`src/rtl/fs_pkg.sv`:
```
// rtl/fs_pkg.sv - shared types and constants for the bit-serial subtractor
package fs_pkg;

    typedef enum logic [1:0] {
        IDLE = 2'd0,
        RUN  = 2'd1,
        DONE = 2'd2
    } fs_state_t;

    localparam int DEFAULT_WIDTH = 8;
    localparam int CNT_W         = $clog2(DEFAULT_WIDTH);

endpackage

```
`src/rtl/serial_sub_ctrl_if.sv`:
```
// rtl/serial_sub_ctrl_if.sv - requester <-> subtractor start/done handshake
interface serial_sub_ctrl_if #(
    parameter int WIDTH = 8
);
    logic             start;
    logic [WIDTH-1:0] a;
    logic [WIDTH-1:0] b;
    logic             bin;
    logic             busy;
    logic             done;
    logic [WIDTH-1:0] d;
    logic             bout;

    modport master (
        output start, a, b, bin,
        input  busy, done, d, bout
    );

    modport slave (
        input  start, a, b, bin,
        output busy, done, d, bout
    );
endinterface

```
`src/rtl/fs_cell.sv`:
```
// rtl/fs_cell.sv - single-bit combinational full subtractor
module fs_cell (
    input  logic a,
    input  logic b,
    input  logic cin,
    output logic d,
    output logic cout
);
    assign d    = a ^ b ^ cin;
    assign cout = (~a & b) | (~(a ^ b) & cin);
endmodule

```
`src/rtl/serial_sub_ctrl.sv`:
```
// rtl/serial_sub_ctrl.sv - computes d = a - b - bin one bit per clock, LSB first
module serial_sub_ctrl
    import fs_pkg::*;
#(
    parameter int WIDTH = 8
) (
    input  logic              clk,
    input  logic              rst,
    serial_sub_ctrl_if.slave  bus
);
    localparam int CW = $clog2(WIDTH);

    fs_state_t        state;
    logic [WIDTH-1:0] sa;
    logic [WIDTH-1:0] sb;
    logic [WIDTH-1:0] acc;
    logic [CW-1:0]    cnt;
    logic             br;
    logic             busy_r;
    logic             done_r;
    logic [WIDTH-1:0] d_r;
    logic             bout_r;
    logic             cell_d;
    logic             cell_b;

    fs_cell u_cell (
        .a    (sa[0]),
        .b    (sb[0]),
        .cin  (br),
        .d    (cell_d),
        .cout (cell_b)
    );

    always_ff @(posedge clk) begin
        if (rst) begin
            state  <= IDLE;
            busy_r <= 1'b0;
            done_r <= 1'b0;
            d_r    <= '0;
            bout_r <= 1'b0;
            br     <= 1'b0;
            cnt    <= '0;
            acc    <= '0;
            sa     <= '0;
            sb     <= '0;
        end else begin
            done_r <= 1'b0;
            case (state)
                IDLE: begin
                    // start is only honoured here, so requests during RUN/DONE are dropped
                    if (bus.start) begin
                        sa     <= bus.a;
                        sb     <= bus.b;
                        br     <= bus.bin;
                        cnt    <= '0;
                        acc    <= '0;
                        busy_r <= 1'b1;
                        state  <= RUN;
                    end
                end
                RUN: begin
                    acc <= {cell_d, acc[WIDTH-1:1]};
                    sa  <= sa >> 1;
                    sb  <= sb >> 1;
                    br  <= cell_b;
                    cnt <= cnt + 1'b1;
                    if (cnt == CW'(WIDTH - 1)) begin
                        busy_r <= 1'b0;
                        state  <= DONE;
                    end
                end
                DONE: begin
                    d_r    <= acc;
                    bout_r <= br;
                    done_r <= 1'b1;
                    state  <= IDLE;
                end
                default: begin
                    busy_r <= 1'b0;
                    state  <= IDLE;
                end
            endcase
        end
    end

    assign bus.busy = busy_r;
    assign bus.done = done_r;
    assign bus.d    = d_r;
    assign bus.bout = bout_r;
endmodule

```
`src/flat_wrapper.sv`:
```
// flat-port wrapper written by rule: the top's interface ports become plain ports
module serial_sub_ctrl_flat import fs_pkg::*;
#(
    parameter int WIDTH = 8
)
  (clk, rst, bus_start, bus_a, bus_b, bus_bin, bus_busy, bus_done, bus_d, bus_bout);
  serial_sub_ctrl_if #(.WIDTH(WIDTH)) bus_i ();
  input  logic clk;
  input  logic rst;
  input wire logic [$bits(bus_i.start)-1:0] bus_start;
  input wire logic [$bits(bus_i.a)-1:0] bus_a;
  input wire logic [$bits(bus_i.b)-1:0] bus_b;
  input wire logic [$bits(bus_i.bin)-1:0] bus_bin;
  output wire logic [$bits(bus_i.busy)-1:0] bus_busy;
  output wire logic [$bits(bus_i.done)-1:0] bus_done;
  output wire logic [$bits(bus_i.d)-1:0] bus_d;
  output wire logic [$bits(bus_i.bout)-1:0] bus_bout;
  assign bus_i.start = bus_start;
  assign bus_i.a = bus_a;
  assign bus_i.b = bus_b;
  assign bus_i.bin = bus_bin;
  assign bus_busy = bus_i.busy;
  assign bus_done = bus_i.done;
  assign bus_d = bus_i.d;
  assign bus_bout = bus_i.bout;
  serial_sub_ctrl #(.WIDTH(WIDTH)) u_core (.clk(clk), .rst(rst), .bus(bus_i));
endmodule
```
`config.mk`:
```
export PLATFORM = asap7
export DESIGN_NAME = serial_sub_ctrl_flat
export DESIGN_NICKNAME = d
export VERILOG_FILES = /design/src/rtl/fs_pkg.sv /design/src/rtl/serial_sub_ctrl_if.sv /design/src/rtl/fs_cell.sv /design/src/rtl/serial_sub_ctrl.sv /design/src/flat_wrapper.sv
export SDC_FILE = /design/constraint.sdc
export NUM_CORES = 1
export LEC_CHECK = 0
export BUFFER_PORTS_ARGS = -buffer_cell BUFx4_ASAP7_75t_R
export CAP_MARGIN = 30
export CORE_MARGIN = 1
export CORE_UTILIZATION = 40
export CORNER = BC
export CTS_BUF_LIST = BUFx16f_ASAP7_75t_R
export CTS_CLUSTER_SIZE = 40
export DETAILED_ROUTE_END_ITERATION = 10
export PLACE_DENSITY_LB_ADDON = 0.12
export SYNTH_ARGS = -nofsm -noshare
export SYNTH_HDL_FRONTEND = slang
export SYNTH_SLANG_ARGS = --single-unit
```
`constraint.sdc`:
```
# times in ps, capacitances in fF
create_clock -name clk -period 240 [get_ports clk]
set_clock_uncertainty 20 [all_clocks]
set_input_delay 24 -clock clk [delete_from_list [all_inputs] [get_ports clk]]
set_output_delay 24 -clock clk [all_outputs]
set_load 10 [all_outputs]
```
==> results.yml, run 1 <==
status:
  outcome: "finished clean"
finish:
  nNetsFinal: 246
  drive_gt1_frac: 0.442
  insertedDiodeCount: 0
  layout_commonest_cell: "DFFHQNx1"
  fill_cells: 334
  stdcell_count: 286
  area_growth_pct: 25.8
  final_cell_mix: "DFFHQNx1 (41), BUFx4 (30), OA21x2 (23), NAND2x1 (21), INVx1 (19)"
timing:
  slew_viol_final: 0
  fmax_ghz: 4.49
  fin_crit_ps: 223
  fin_crit_sh: 0.927
  whs_ps: 8.04
  tightest_slew_ps: 99.2
  fin_setup_tns_ps: 0
  setup-violations-final: 0
  relSlewSlack: 0.690
  rsz0062_at_grt: "false"
  timing.final.hold_violations: 0
die:
  num_io_pins: 31
  rows: 30
  die_area_sq_um: 104
  die_x_microns: 10.2
  core_sq_um: 66.0
  dieHeight_microns: 10.2
  initial_core_util: 0.407
clock_network:
  clockBufferDepth: 2
  cts_buffers: 5
  ctsHoldBuffers: 16
  htreeDepth: 2
  cts.sinks: 41
  cts_tree: "built"
  cts_setup_buffers: 0
  worstSkewPairLatency_ps: 32
  cts_resized: 0
  path_clk_slew_ps: 9
  clock-root-buffer: "BUFx16f"
setup_path:
  r2r_start: "u_core.state[1]"
  end_kind: "flop"
  critPathMaxFanout: 28
  cp-start-kind: "flop"
  critPathRequiredTime_ps: 247
  rr_worst_depth: 4
  worst_ep_arrival_time_ps: 230
  critPathKind: "flop to flop"
  ff2ff_setup_slack_ps: 17
  reg2reg_to: "u_core.sb[5]"
power:
  ir_drop_uv: 7130
  power_density_nw_per_um2: 23500
  p_leak_nw: 19.7
yosys:
  synth.distinct_cells: 27
  syn-num-nets: 203
  synth_seq_area_share: 0.445
  yosysWarnings: 1
  ys_ff_latch: 41
  netlist_area_sq_um: 26.9
  synth_area_per_cell_sq_um: 0.148
  synth_cells: 182
detailed_routing:
  wl_per_cell_microns: 1.68
  vias_per_cell: 6.15
  drcViolationCount: 0
  totalWireLength_microns: 480
  vias: 1759
  firstDrtPassIters: 3
  drt_iter0_drc: 23
  drtAntennaViolNets: 0
grt:
  grt_util_all_layers: 0.0614
  grt_pass1_vias: 1789
  grt_pass1_wl_microns: 800
  grt_max_degree: 29
  overflow: 0
place:
  gp_congestion: 0.535
  dp_hpwl_microns: 330
  numPortBuffers: 30
  placed_cells: 262
min_path:
  worstHoldStart: "bus_b[1]"
  whs_path_depth: 4
  hold_class: "input port to flop"
  min_to: "u_core.sb[1]"
job:
  drv_cap: 0
[worst max-delay path by stage]
| stage | from | endpoint | slack, ps | depth (start not counted) |
|---|---|---|---|---|
| after floorplan | u_core.state[1] | u_core.cnt[2] | 64 | 4 |
| after global placement | u_core.state[1] | u_core.sb[0] | 26 | 3 |
| after detailed placement | u_core.state[1] | u_core.sb[0] | 24 | 3 |
| after CTS | u_core.state[1] | u_core.sb[5] | 21 | 4 |
| after global routing | u_core.state[1] | u_core.sb[2] | 10 | 4 |
| final | u_core.state[1] | u_core.sb[5] | 17 | 4 |
[flip-flops by register name, summed over array words and instances (netlist names)]
signal	flops
u_core.acc	8
u_core.bus.d	8
u_core.sa	8
u_core.sb	8
u_core.cnt	3
u_core.state	2
u_core.br	1
u_core.bus.bout	1
u_core.bus.busy	1
u_core.bus.done	1
[synthesized netlist by cell type]
cell type  instances  area, sq um
AO21x1             3        0.262
FAx1               1        0.204
AND2x2             3        0.262
OA211x2           11         1.28
NOR2x1             7        0.612
OA21x2            23         2.35
AOI21x1            1        0.117
BUFx6f             5        0.729
OAI22x1            8         1.17
NAND2x1           21         1.84
INVx2              1       0.0583
AND3x1             6        0.525
INVx6              1        0.117
BUFx3              3        0.262
OR3x2              1        0.102
BUFx2              3        0.219
AOI221x1          13         2.65
INVx1             19        0.831
AO32x1             1        0.117
BUFx4f             1        0.117
NAND2x2            2        0.292
AOI211x1           1        0.175
AO33x2             1        0.146
OR2x2              1       0.0875
DFFHQNx1          41         12.0
OR3x1              2        0.175
OAI21x1            2        0.233
[worst max-delay path: stages (launching register included)]
cell	delay [ps]
DFFHQNx1	69
NAND2x2	61
OA21x2	29
AOI221x1	11
BUFx2	19
[report_power, final]
part	internal [mW]	leakage [nW]	switching (mW)	total (mW)
clock	0.232	2.09	0.115	0.348
combinational	0.0655	10.9	0.0781	0.144
sequential	0.288	6.67	0.0153	0.303
total	0.586	19.7	0.209	0.794
[stage by stage]
| stage | instance area [sq um] | power (mW) | setup WS [ps] | utilization |
|---|---|---|---|---|
| 6_report | 33.8 | 0.794 | 17.5 | 0.512 |
| 5_1_grt | 33.8 | 0.813 | 9.59 | 0.512 |
| 4_1_cts | 33.8 | 0.798 | 21.2 | 0.512 |
| 3_5_place_dp | 30.5 | 0.446 | 23.8 | 0.462 |
| 3_3_place_gp | 30.5 | 0.445 | 25.9 | 0.462 |
| 2_1_floorplan | 26.9 | 0.425 | 64.5 | - |
[metal layers]
layer  wire, microns  track usage  part of all wire  vias to the layer above
M4                32       0.0270             0.067                       25
M7                 0            0                 0                        -
M1                 -            -                 -                      720
M2               202        0.138              0.42                      949
M6                 0            0                 0                        0
M5                22       0.0223             0.046                        0
M3               224        0.114              0.47                       65
[cell type report]
class	instances	area, sq um	area share
Multi-Input combinational cell	108	12.6	0.373
Sequential cell	41	12.0	0.354
Timing Repair Buffer	48	4.40	0.130
Clock buffer	6	1.92	0.0569
Tap cell	60	1.75	0.0517
Inverter	21	1.01	0.0298
Clock inverter	2	0.175	0.00517
[cell families after synthesis]
family / after synthesis / synth area share
buffers and inverters: 33 / 0.0868
AND/OR/NAND/NOR: 43 / 0.145
flip-flops: 41 / 0.445
AO/OA/AOI/OAI: 64 / 0.316
adder cells (fa/ha/maj): 1 / 0.00759
No activity file was read; power rests on OpenSTA's default activity.
==> inputs of run 2 (changes only) <==
CTS_CLUSTER_DIAMETER = 5   (was unset)
MAX_ROUTING_LAYER = M5   (was unset)
==> results.yml, run 2 (synthesis results as in run 1) <==
status:
  outcome: "finished clean"
grt:
  grt_max_degree: 29
  grt_pass1_vias: 1705
  grt_pass1_wl_microns: 762
  overflow: 0
  grt_util_all_layers: 0.0763
clock_network:
  cts_setup_buffers: 0
  ctsHoldBuffers: 14
  clock-root-buffer: "BUFx16f"
  htreeDepth: 2
  cts_buffers: 5
  cts.sinks: 41
  worstSkewPairLatency_ps: 32
  cts_resized: 0
  path_clk_slew_ps: 8
  cts_tree: "built"
  clockBufferDepth: 2
detailed_routing:
  drt_iter0_drc: 55
  drtAntennaViolNets: 0
  drcViolationCount: 0
  top_layer: "M5"
  firstDrtPassIters: 4
  vias_per_cell: 5.96
  vias: 1694
  wl_m3_microns: 205
  totalWireLength_microns: 457
  wl_per_cell_microns: 1.61
  wl_m4_microns: 26
  wl_m2_microns: 200
power:
  seqPwrFrac: 0.405
  internal-power_uw: 547
  ir_drop_uv: 6140
  combPwrFrac: 0.189
  power_frac_clock: 0.406
  p_leak_nw: 19.2
  p_sw_frac: 0.270
  power.switching_uw: 202
  power_density_nw_per_um2: 22500
finish:
  utilization: 0.505
  nNetsFinal: 244
  stdcell_count: 284
  layout_commonest_cell: "DFFHQNx1"
  insertedDiodeCount: 0
  drive_gt1_frac: 0.438
  area_growth_pct: 24.1
  stdcell_area_sq_um: 33.4
  fill_cells: 320
  final_cell_mix: "DFFHQNx1 (41), BUFx4 (30), OA21x2 (23), NAND2x1 (21), INVx1 (19)"
timing:
  timing.final.hold_violations: 0
  relSlewSlack: 0.687
  fin_crit_sh: 0.898
  rsz0062_at_grt: "false"
  fin_setup_tns_ps: 0
  setup-violations-final: 0
  tightest_slew_ps: 100
  fmax_ghz: 4.64
  fin_crit_ps: 215
  slew_viol_final: 0
setup_path:
  critPathRequiredTime_ps: 238
  critPathMaxFanout: 28
  end_kind: "flop"
  worst_ep_arrival_time_ps: 214
  critPathKind: "flop to flop"
  rr_worst_depth: 3
  cp-start-kind: "flop"
die:
  die_area_sq_um: 104
  core_sq_um: 66.0
  die_x_microns: 10.2
  rows: 30
  dieHeight_microns: 10.2
  num_io_pins: 31
  initial_core_util: 0.407
place:
  dp_hpwl_microns: 331
  placed_cells: 262
  numPortBuffers: 30
  gp_congestion: 0.563
  place_area_sq_um: 30.5
job:
  drv_cap: 0
min_path:
  hold_class: "input port to flop"
  whs_path_depth: 4
[run 2: cell count changes in the layout (fill, tap and decap cells not counted)]
cell and change:
INVx3 +1, INVx5 -1, BUFx2 -2, BUFx16f -1, INVx2 +1
[run 2: final cells by class]
type	instances	area [sq um]	share of cell area
Timing Repair Buffer	46	4.26	0.128
Tap cell	60	1.75	0.0524
Inverter	21	1.01	0.0301
Clock buffer	5	1.60	0.0481
Sequential cell	41	12.0	0.358
Clock inverter	3	0.204	0.00612
Multi-Input combinational cell	108	12.6	0.377
[run 2: power by group through the flow]
stage	sequential, mW	clock (mW)	combinational (mW)
after floorplan	0.306	0	0.119
after global placement	0.309	0	0.136
after detailed placement	0.309	0	0.137
after CTS	0.304	0.307	0.142
after global routing	0.304	0.315	0.147
final	0.304	0.304	0.142
[run 2: metrics by stage]
| stage | hold WS [ps] | total power, mW | worst slack (ps) |
|---|---|---|---|
| final | 7.88 | 0.750 | 24.6 |
| after global routing | 7.53 | 0.766 | 16.7 |
| after CTS | 6.89 | 0.753 | 26.5 |
| after detailed placement | 18.3 | 0.446 | 23.6 |
| after global placement | 17.0 | 0.445 | 25.9 |
| after floorplan | 12.0 | 0.425 | 64.5 |
[run 2: path summary, 6_finish.rpt]
path	from	slack (ps)	to
worst max-delay path	u_core.state[1]	25	u_core.sb[1]
worst min-delay path	bus_b[1]	8	u_core.sb[1]
worst max register to register	u_core.state[1]	25	u_core.sb[1]
worst min register to register	u_core.acc[0]	19	u_core.acc[0]
[run 2: critical path: stages (launching register included)]
cell and delay (ps):
DFFHQNx1 72, NAND2x2 51, OA211x2 41, AOI211x1 11
[run 2: metal layers]
| layer | global-route usage | vias to the layer above |
|---|---|---|
| M1 | - | 716 |
| M2 | 0.135 | 885 |
| M3 | 0.104 | 66 |
| M4 | 0.0234 | 27 |
| M5 | 0.0264 | 0 |
| M6 | - | 0 |
| M7 | - | - |
